==> src/rtl/ctrl_ramdrv_tapseq_pkg.sv <==
// ----------------------------------------------------------------------------
// ctrl_ramdrv_tapseq_pkg
// Shared definitions for the polyphase tap sequencer: FSM state encoding and
// the default geometry constants used as parameter defaults by the top.
// ----------------------------------------------------------------------------
package ctrl_ramdrv_tapseq_pkg;

    localparam int DEF_ADDR_WIDTH = 12;
    localparam int DEF_TAP_WIDTH  = 8;
    localparam int DEF_PIPE_LAT   = 2;

    typedef enum logic [2:0] {
        ST_IDLE  = 3'd0,
        ST_LOAD  = 3'd1,
        ST_RUN   = 3'd2,
        ST_FLUSH = 3'd3,
        ST_DONE  = 3'd4
    } tapseq_state_t;

endpackage

==> src/rtl/ctrl_ramdrv_delayline.sv <==
// ----------------------------------------------------------------------------
// ctrl_ramdrv_delayline
// Fixed-depth register delay line used to align MAC control strobes with the
// RAM/multiplier pipeline. DEPTH=0 degenerates to a wire.
// Ports:
//   clk    in   clock
//   clr_n  in   asynchronous active-low reset (clears every stage)
//   i_clr  in   synchronous clear of every stage
//   i_d    in   WIDTH-bit data in
//   o_q    out  i_d delayed DEPTH cycles
// ----------------------------------------------------------------------------
module ctrl_ramdrv_delayline #(
    parameter int DEPTH = 2,
    parameter int WIDTH = 1
) (
    input  logic             clk,
    input  logic             clr_n,
    input  logic             i_clr,
    input  logic [WIDTH-1:0] i_d,
    output logic [WIDTH-1:0] o_q
);

    generate
        if (DEPTH == 0) begin : g_bypass
            assign o_q = i_d;
        end else begin : g_pipe
            logic [WIDTH-1:0] r_pipe [DEPTH];

            // Shift register stages with async reset and sync flush
            always_ff @(posedge clk or negedge clr_n) begin
                if (!clr_n) begin
                    for (int i = 0; i < DEPTH; i++) r_pipe[i] <= {WIDTH{1'b0}};
                end else if (i_clr) begin
                    for (int i = 0; i < DEPTH; i++) r_pipe[i] <= {WIDTH{1'b0}};
                end else begin
                    r_pipe[0] <= i_d;
                    for (int i = 1; i < DEPTH; i++) r_pipe[i] <= r_pipe[i-1];
                end
            end

            assign o_q = r_pipe[DEPTH-1];
        end
    endgenerate

endmodule

==> src/rtl/ctrl_ramdrv_tapseq.sv <==
// ----------------------------------------------------------------------------
// ctrl_ramdrv_tapseq
// Sequencer for one polyphase FIR output: loads the coefficient counter,
// walks the sample RAM backwards from the newest sample for N taps, and
// drives MAC clear/enable aligned to the datapath latency PIPE_LAT.
// Optional feature macro: CTRL_TAPSEQ_ABORT_EN (adds input abort).
// Ports:
//   clk, clr_n           clock, async active-low reset
//   start                one-cycle request (honoured in IDLE only)
//   phase_ptr, data_ptr  coefficient base / newest sample address
//   tap_num              number of taps N
//   coef_load, coef_cnt  coefficient address counter load / count enable
//   data_addr            sample RAM read address
//   mac_clr, mac_en      accumulator clear / enable (delayed PIPE_LAT)
//   busy, done           not-idle flag / result valid pulse
//   abort (optional)     return to IDLE, flush pipeline, no done
// All outputs are registered.
// ----------------------------------------------------------------------------
module ctrl_ramdrv_tapseq
    import ctrl_ramdrv_tapseq_pkg::*;
#(
    parameter int ADDR_WIDTH = DEF_ADDR_WIDTH,
    parameter int TAP_WIDTH  = DEF_TAP_WIDTH,
    parameter int PIPE_LAT   = DEF_PIPE_LAT
) (
    input  logic                  clk,
    input  logic                  clr_n,
    input  logic                  start,
`ifdef CTRL_TAPSEQ_ABORT_EN
    input  logic                  abort,
`endif
    input  logic [ADDR_WIDTH-1:0] phase_ptr,
    input  logic [ADDR_WIDTH-1:0] data_ptr,
    input  logic [TAP_WIDTH-1:0]  tap_num,
    output logic                  coef_load,
    output logic                  coef_cnt,
    output logic [ADDR_WIDTH-1:0] data_addr,
    output logic                  mac_clr,
    output logic                  mac_en,
    output logic                  busy,
    output logic                  done
);

    localparam int FLUSH_W = (PIPE_LAT < 2) ? 1 : $clog2(PIPE_LAT);

    tapseq_state_t         r_state;
    tapseq_state_t         w_next_state;
    logic                  w_abort;
    logic                  w_last_tap;
    logic                  w_last_flush;

    logic [ADDR_WIDTH-1:0] r_phase_ptr;
    logic [ADDR_WIDTH-1:0] r_data_ptr;
    logic [TAP_WIDTH-1:0]  r_tap_num;
    logic [TAP_WIDTH-1:0]  r_tap_cnt;
    logic [FLUSH_W-1:0]    r_flush_cnt;

    logic                  r_coef_load;
    logic                  r_coef_cnt;
    logic                  r_first_tap;
    logic [ADDR_WIDTH-1:0] r_data_addr;
    logic                  r_busy;
    logic                  r_done;
    logic [1:0]            w_dly_out;

    // Tap counter stops at N-1, so N = 2^TAP_WIDTH-1 never wraps it
    assign w_last_tap   = (r_tap_cnt == (r_tap_num - TAP_WIDTH'(1)));
    assign w_last_flush = (r_flush_cnt == FLUSH_W'(PIPE_LAT - 1));

    // FSM state register
    always_ff @(posedge clk or negedge clr_n) begin
        if (!clr_n) begin
            r_state <= ST_IDLE;
        end else begin
            r_state <= w_next_state;
        end
    end

    // FSM next-state decode; abort overrides everything outside IDLE
    always_comb begin
        w_next_state = r_state;
        w_abort      = 1'b0;
`ifdef CTRL_TAPSEQ_ABORT_EN
        w_abort      = abort && (r_state != ST_IDLE);
`endif
        if (w_abort) begin
            w_next_state = ST_IDLE;
        end else begin
            case (r_state)
                ST_IDLE: begin
                    if (start) w_next_state = ST_LOAD;
                    else       w_next_state = ST_IDLE;
                end
                ST_LOAD: begin
                    if (r_tap_num != {TAP_WIDTH{1'b0}}) w_next_state = ST_RUN;
                    else                                w_next_state = ST_DONE;
                end
                ST_RUN: begin
                    if (!w_last_tap)        w_next_state = ST_RUN;
                    else if (PIPE_LAT == 0) w_next_state = ST_DONE;
                    else                    w_next_state = ST_FLUSH;
                end
                ST_FLUSH: begin
                    if (w_last_flush) w_next_state = ST_DONE;
                    else              w_next_state = ST_FLUSH;
                end
                ST_DONE:  w_next_state = ST_IDLE;
                default:  w_next_state = ST_IDLE;
            endcase
        end
    end

    // Request capture, counters and registered outputs derived from next state
    always_ff @(posedge clk or negedge clr_n) begin
        if (!clr_n) begin
            r_phase_ptr <= {ADDR_WIDTH{1'b0}};
            r_data_ptr  <= {ADDR_WIDTH{1'b0}};
            r_tap_num   <= {TAP_WIDTH{1'b0}};
            r_tap_cnt   <= {TAP_WIDTH{1'b0}};
            r_flush_cnt <= {FLUSH_W{1'b0}};
            r_coef_load <= 1'b0;
            r_coef_cnt  <= 1'b0;
            r_first_tap <= 1'b0;
            r_data_addr <= {ADDR_WIDTH{1'b0}};
            r_busy      <= 1'b0;
            r_done      <= 1'b0;
        end else begin
            if ((r_state == ST_IDLE) && start) begin
                r_phase_ptr <= phase_ptr;
                r_data_ptr  <= data_ptr;
                r_tap_num   <= tap_num;
            end

            if (r_state == ST_LOAD)
                r_tap_cnt <= {TAP_WIDTH{1'b0}};
            else if ((r_state == ST_RUN) && !w_last_tap)
                r_tap_cnt <= r_tap_cnt + TAP_WIDTH'(1);

            if ((r_state == ST_FLUSH) && (w_next_state == ST_FLUSH))
                r_flush_cnt <= r_flush_cnt + FLUSH_W'(1);
            else
                r_flush_cnt <= {FLUSH_W{1'b0}};

            // LOAD shows the incoming pointer, tap 0 the captured one, then step back
            if (w_next_state == ST_LOAD)
                r_data_addr <= data_ptr;
            else if ((w_next_state == ST_RUN) && (r_state == ST_LOAD))
                r_data_addr <= r_data_ptr;
            else if (w_next_state == ST_RUN)
                r_data_addr <= r_data_addr - ADDR_WIDTH'(1);
            else
                r_data_addr <= {ADDR_WIDTH{1'b0}};

            r_coef_load <= (w_next_state == ST_LOAD);
            r_coef_cnt  <= (w_next_state == ST_RUN);
            r_first_tap <= (w_next_state == ST_RUN) && (r_state == ST_LOAD);
            r_busy      <= (w_next_state != ST_IDLE);
            r_done      <= (w_next_state == ST_DONE);
        end
    end

    // RUN indicator and tap-0 indicator ride the datapath latency
    ctrl_ramdrv_delayline #(
        .DEPTH (PIPE_LAT),
        .WIDTH (2)
    ) u_delayline (
        .clk   (clk),
        .clr_n (clr_n),
        .i_clr (w_abort),
        .i_d   ({r_first_tap, r_coef_cnt}),
        .o_q   (w_dly_out)
    );

    assign coef_load = r_coef_load;
    assign coef_cnt  = r_coef_cnt;
    assign data_addr = r_data_addr;
    assign mac_clr   = w_dly_out[1];
    assign mac_en    = w_dly_out[0];
    assign busy      = r_busy;
    assign done      = r_done;

endmodule

==> config.mk <==
export PLATFORM = asap7
export DESIGN_NAME = ctrl_ramdrv_tapseq
export DESIGN_NICKNAME = d
export VERILOG_FILES = /design/src/rtl/ctrl_ramdrv_tapseq_pkg.sv /design/src/rtl/ctrl_ramdrv_delayline.sv /design/src/rtl/ctrl_ramdrv_tapseq.sv
export SDC_FILE = /design/constraint.sdc
export NUM_CORES = 1
export LEC_CHECK = 0
export BUFFER_PORTS_ARGS = -buffer_cell BUFx2_ASAP7_75t_R
export CORE_MARGIN = 1.5
export CORE_UTILIZATION = 57
export CORNER = TC
export CTS_CLUSTER_SIZE = 25
export DETAILED_ROUTE_END_ITERATION = 8
export MAX_ROUTING_LAYER = M5
export PLACE_DENSITY = 0.79
export SKIP_CTS_REPAIR_TIMING = 1
export SLEW_MARGIN = 20
export SYNTH_ARGS = -nofsm -noshare
export SYNTH_HDL_FRONTEND = slang
export SYNTH_HIERARCHICAL = 1
export SYNTH_MINIMUM_KEEP_SIZE = 0
export SYNTH_SLANG_ARGS = --single-unit
==> constraint.sdc <==
# times in ps, capacitances in fF
create_clock -name clk -period 453 [get_ports clk]
set_input_delay 22.65 -clock clk [delete_from_list [all_inputs] [get_ports clk]]
set_output_delay 22.65 -clock clk [all_outputs]
set_load 1 [all_outputs]
==> flow_summary.json, run 1 <==
{
  "drv_cap": 0,
  "synthesis.area_um2": 40.4,
  "clockBufferDepth": 2,
  "cp-start-kind": "flop",
  "outcome": "complete, but fails checks",
  "first_global_vias": 2500,
  "min_period_ps": 369,
  "setup_viol_count_final": 0,
  "slew_violations": 0,
  "rsz0062_at_grt": "false",
  "overflow": 0,
  "multi_input_area_um2": 18.0,
  "cp_num_cells": 7,
  "worst-r2r-cell-count": 7,
  "criticalPathCategory": "flop to flop",
  "violations": "negative hold slack",
  "crit_chain": "AND4x2 -> XNOR2x2 -> OA211x2 -> OAI21x1 -> NOR3x1 -> OAI21x1 -> OA211x2",
  "critPathBufInv": 0,
  "cts.sinks": 52,
  "synthCells": 269,
  "yosysWarnings": 33,
  "tritoncts": "done",
  "yosysUniqueCellTypes": 32,
  "hold_violations": 7,
  "ios": 53,
  "synth_area_per_cell_um2": 0.150,
  "grt_pass1_wl_mm": 1.12,
  "crit_family": "simple AND/OR/NAND/NOR gates",
  "dieWidth_um": 11.4,
  "yosysSeqAreaShare_pct": 48.8,
  "critPathRequiredTime_ps": 497,
  "via_per_inst": 6.04,
  "areaGrowthSynthToFinish_pct": 24.5,
  "finalPower_mw": 0.182,
  "diodes": 0,
  "io_buffers": 40,
  "nets": 432,
  "cts_buffers": 5,
  "fin_tns_setup_ps": 0,
  "ir_worst_vdd_mv": 1.37,
  "cts_root_buffer": "BUFx2",
  "grt_max_degree": 55,
  "seq_area_um2": 19.7,
  "slew-limit-headroom_pct": 26.8,
  "ys_ff_latch": 52,
  "r2r-start": "r_tap_num[0]$_DFFE_PN0P_",
  "worstMarginPinSlew_ps": 234,
  "core_um2": 67.8,
  "synth.top_cells.by_area": "DFFASRHQNx1, NOR2x1, AO21x1",
  "post_drt_wl_per_cell_um": 1.50,
  "period_share_pct": 81.6,
  "clock_latency_ps": 61,
  "hpwl_um": 471,
  "max_freq_mhz": 2710,
  "dp.cells": 409,
  "final_antenna_net_count": 0,
  "drt_wl_total_um": 687,
  "power_density_mw_per_mm2": 3620,
  "p_leak_nw": 42.7,
  "drtPass1Iterations": 4,
  "cp-end-kind": "flop",
  "critPathMaxFanout": 15,
  "reg2reg_slack_ps": 84,
  "place_congestion": 0.564,
  "reg2reg_to": "r_tap_cnt[5]$_DFFE_PN0P_",
  "synth_top_area_share_pct": 48.8,
  "crit_slowest_cell": "DFFASRHQNx1",
  "max_stage_delay_ps": 92,
  "clk_pin_slew_worst_paths_ps": 51,
  "hold_class": "primary input to async pin",
  "grt_usage_pct": 8.15,
  "initial_core_util_pct": 59.6,
  "synth_top_area_cell": "DFFASRHQNx1",
  "drc_errors": 0,
  "fin_skew_ps": 8.35,
  "rows": 30,
  "drt_iter0_drc": 64,
  "holdWs_ps": -5.18,
  "fillers": 358,
  "cts_max_level": 2,
  "arrival_ps": 413,
  "drive_gt1_share_pct": 37.7,
  "vias": 2765,
  "dieArea_um2": 130,
  "die-height_um": 11.4,
  "finalNonFillerCells": 458,
  "crit_start": "r_tap_num[0]$_DFFE_PN0P_"
}
worst max-delay path by stage:
stage	end	slack, ps
after detailed placement	r_tap_cnt[2]$_DFFE_PN0P_	96
after global routing	r_tap_cnt[6]$_DFFE_PN0P_	75
after floorplan	r_tap_cnt[5]$_DFFE_PN0P_	110
final	r_tap_cnt[5]$_DFFE_PN0P_	84
after CTS	r_tap_cnt[1]$_DFFE_PN0P_	88
after global placement	r_tap_cnt[2]$_DFFE_PN0P_	98
per-layer routing:
metal	vias to the layer above	GRT usage, %	routed length (um)
M2	1494	13.6	255
M5	0	1.66	23
M3	147	13.0	348
M6	0	-	0
M4	29	2.12	60
M1	1095	-	-
M7	-	-	0
area by class of cell:
cell class | count | share of cell area [%]
flip-flops and latches | 52 | 39.2
clock buffers | 5 | 0.725
repair buffers | 83 | 12.1
clock inverters | 3 | 1.04
inverters | 32 | 2.81
tie cells | 55 | 4.78
well taps | 60 | 3.48
multi-input cells | 168 | 35.9
flip-flops by register name (all words and copies together), names as in the netlist:
signal	cells
r_first_tap	1
r_state	2
data_addr	12
u_delayline/g_pipe.r_pipe	2
r_flush_cnt	1
r_tap_cnt	8
coef_cnt	1
r_tap_num	8
done	1
r_data_ptr	12
u_delayline/o_q	2
busy	1
coef_load	1
worst register-to-register path, delay by kind of cell (launching register included):
kind,cells,stage delay [ps]
compound gates,4,111
xor+xnor,1,38
simple gates,2,113
flops,1,92
per-stage QoR:
step | instance area [um^2] | util, % | worst slack [ps]
2_1_floorplan | 42.7 | - | 110
5_1_grt | 50.3 | 74.2 | 74.8
4_1_cts | 47.3 | 69.8 | 88.3
3_3_place_gp | 46.4 | 68.5 | 97.6
6_report | 50.3 | 74.2 | 83.5
3_5_place_dp | 46.4 | 68.5 | 95.7
cells by family (layout without fill, tap and decap cells):
family	Yosys count	count (layout)	synth area share, %
compound gates	73	73	19.6
xor+xnor	15	15	5.96
buf+inv	46	123	6.21
flops	52	52	48.8
other cells	3	55	0.325
simple gates	80	80	19.1
power breakdown:
group          total [mW]  switching, mW  internal [mW]
registers           0.101      0.0000956          0.101
clock network      0.0650         0.0487         0.0163
logic              0.0163        0.00879        0.00743
cell usage in the layout (no fill, tap or decap), types with 2 or more instances in the layout:
cell type     n
OR3x1         7
AND4x1        2
BUFx2        86
OA21x2        7
NOR2x1       29
AND3x4        2
NOR3x1        2
XOR2x2        5
TIELOx1       3
AO22x2        9
INVx1        31
OR2x2         4
AO22x1        3
INVx5         2
OAI21x1      15
BUFx3         2
TIEHIx1      52
OR4x1         3
XNOR2x2      10
DFFASRHQNx1  52
AO21x1       28
OA211x2      10
AND2x4        2
AND3x1       12
NAND2x1       6
AND2x2        6
cells in the mapped netlist:
cell and instances:
AND4x2 1, NAND2x1 6, OR5x1 1, NOR2x2 1
AND3x1 12, INVx2 1, AO22x2 9, OA211x2 10
TIEHIx1 2, NOR2x1 29, OR2x2 4, OR4x1 3
AO21x1 28, OR3x1 7, OAI21x1 15, AOI21x1 1
AND2x2 6, BUFx2 13, XNOR2x2 10, OA21x2 7
NOR3x1 2, AND3x4 2, AO22x1 3, AND2x4 2
AND5x1 1, OR3x2 1, XOR2x2 5, TIELOx1 1
DFFASRHQNx1 52, INVx1 31, BUFx6f 1, AND4x1 2
Note: power is estimated with default switching activity, not from simulation.
==> run 2, diff against run 1 <==
==> constraint.sdc (replaced) <==
# times in ps, capacitances in fF
create_clock -name clk -period 354 [get_ports clk]
set_input_delay 17.7 -clock clk [delete_from_list [all_inputs] [get_ports clk]]
set_output_delay 17.7 -clock clk [all_outputs]
set_load 1 [all_outputs]
==> run 2 against run 1 <==
Effect of this change: the run now ends clean; final area grew 2.9%; wire length increased by 9.2%; non-clock buffer count increased by 15; worst hold slack improved by 7.7 ps; sequential share of layout area down 1.1 points; register-to-register slack lost 74 ps; global-route usage increased by 0.25 points; core utilization rose by 2.2 points; die area is the same; largest power group unchanged; combinational power rose by 33%; clock power increased by 38%; cell count is 3.3% higher.
==> flow_summary.json, run 2 (same netlist as run 1, synthesis figures left out) <==
{
  "outcome": "complete, no violations",
  "grt_max_degree": 55,
  "clk_pin_slew_worst_paths_ps": 49,
  "finalNonFillerCells": 473,
  "drv_cap": 0,
  "wl_m3_um": 383,
  "combPwrFrac_pct": 9.0,
  "clock_latency_ps": 62,
  "grt_pass1_wl_mm": 1.13,
  "rows": 30,
  "min_period_ps": 344,
  "m2Wirelength_um": 268,
  "cp-end-kind": "flop",
  "final_util_pct": 76.3,
  "layout_commonest_cell": "BUFx2",
  "rsz0062_at_grt": "false",
  "setup_slack_ps": 9.71,
  "drc_errors": 0,
  "ios": 53,
  "io_buffers": 40,
  "diodes": 0,
  "final_antenna_net_count": 0,
  "vias": 2895,
  "cts_buffers": 5,
  "overflow": 0,
  "p_sw_share_pct": 29.7,
  "fin_skew_ps": 7.93,
  "dieWidth_um": 11.4,
  "pwr-share-clk_pct": 37.4,
  "drt_wl_total_um": 750,
  "clockBufferDepth": 2,
  "max_freq_mhz": 2900,
  "critPathMaxFanout": 13,
  "cts_root_buffer": "BUFx2",
  "via_per_inst": 6.12,
  "power_density_mw_per_mm2": 4650,
  "cts.sinks": 52,
  "ir_worst_vdd_mv": 1.61,
  "nets": 447,
  "areaGrowthSynthToFinish_pct": 28.2,
  "initial_core_util_pct": 59.6,
  "intPower_mw": 0.169,
  "dieArea_um2": 130,
  "grt_usage_pct": 8.40,
  "final_area_um2": 51.8,
  "criticalPathCategory": "flop to flop",
  "final_cell_mix": "BUFx2, DFFASRHQNx1, TIEHIx1, INVx1, NOR2x1",
  "power.switching_mw": 0.0714,
  "critPathRequiredTime_ps": 397,
  "cts_max_level": 2,
  "drive_gt1_share_pct": 40.2,
  "worstMarginPinSlew_ps": 243,
  "p_seq_share_pct": 53.6,
  "first_global_vias": 2512,
  "hpwl_um": 498,
  "drtPass1Iterations": 3,
  "die-height_um": 11.4,
  "cp-start-kind": "flop",
  "wl_m4_um": 60,
  "p_leak_nw": 45.3,
  "dpl-instance-area_um2": 47.1,
  "hold_violations": 0,
  "arrival_ps": 388,
  "slew_violations": 0,
  "core_um2": 67.8,
  "dp.cells": 416,
  "drt_iter0_drc": 54,
  "place_congestion": 0.554,
  "hold_class": "primary input to flop",
  "setup_viol_count_final": 0,
  "period_share_pct": 97.3,
  "tritoncts": "done",
  "fin_tns_setup_ps": 0,
  "post_drt_wl_per_cell_um": 1.59,
  "place_ws_ps": 18.0,
  "slew-limit-headroom_pct": 23.9
}
## run 2: changes by cell type in the layout (fill, tap and decap cells not counted)
cell,change
BUFx2,+8
BUFx6f,+1
NOR3x2,+1
NOR3x1,-1
INVx4,+1
INVx5,-2
BUFx3,+6
BUFx10,+1
## run 2: worst max-delay path: stages (launching register included)
cell and delay [ps]:
DFFASRHQNx1 78, AND4x2 48, XNOR2x2 38, OA211x2 38
OAI21x1 15, OR3x1 28, OA211x2 51, AO22x1 29
## run 2: stage by stage
| stage | total power, mW | hold WS [ps] |
|---|---|---|
| after global placement | 0.147 | 42.2 |
| after CTS | 0.232 | -32.1 |
| final | 0.240 | 2.53 |
| after global routing | 0.248 | 0.168 |
| after floorplan | 0.139 | -3.46 |
| after detailed placement | 0.147 | 42.5 |
## run 2: power by group through the flow
stage	Combinational, mW	Sequential (mW)	Clock (mW)
2_1_floorplan	0.00513	0.134	0
3_3_place_gp	0.0130	0.134	0
3_5_place_dp	0.0131	0.134	0
4_1_cts	0.0131	0.129	0.0897
5_1_grt	0.0230	0.129	0.0955
6_report	0.0217	0.129	0.0898
## run 2: cell type report
| type | instances | area (um^2) |
|---|---|---|
| tap | 60 | 1.75 |
| tie | 55 | 2.41 |
| fill | 357 | 16.0 |
| clock buffer | 6 | 0.569 |
| sequential | 52 | 19.7 |
| clock inverter | 2 | 0.408 |
| inverter | 32 | 1.41 |
| timing repair buffer | 98 | 7.33 |
| multi-input combinational | 168 | 18.2 |
## run 2: path summary, 6_finish.rpt
path | cells past startpoint | slack, ps | end | from
setup / recovery | 7 | 10 | data_addr[11]$_DFF_PN0_ | r_tap_num[3]$_DFFE_PN0P_
hold reg to reg | 1 | 48 | u_delayline/o_q[0]$_DFF_PN0_ | u_delayline/g_pipe.r_pipe[2]$_DFF_PN0_
min in group asynchronous | 2 | 3 | r_tap_num[1]$_DFFE_PN0P_ | clr_n
hold / removal | 4 | 3 | r_tap_num[7]$_DFFE_PN0P_ | tap_num[7]
setup reg to reg | 7 | 10 | data_addr[11]$_DFF_PN0_ | r_tap_num[3]$_DFFE_PN0P_
max in group asynchronous | 2 | 292 | r_data_ptr[10]$_DFFE_PN0P_ | clr_n
## run 2: layer usage
metal | share of wire, % | up-vias | GRT usage [%]
M1 | - | 1124 | -
M2 | 36 | 1578 | 14.6
M3 | 51 | 160 | 12.9
M4 | 8.0 | 33 | 1.79
M5 | 5.1 | 0 | 2.25
M6 | 0 | 0 | -
M7 | 0 | - | -
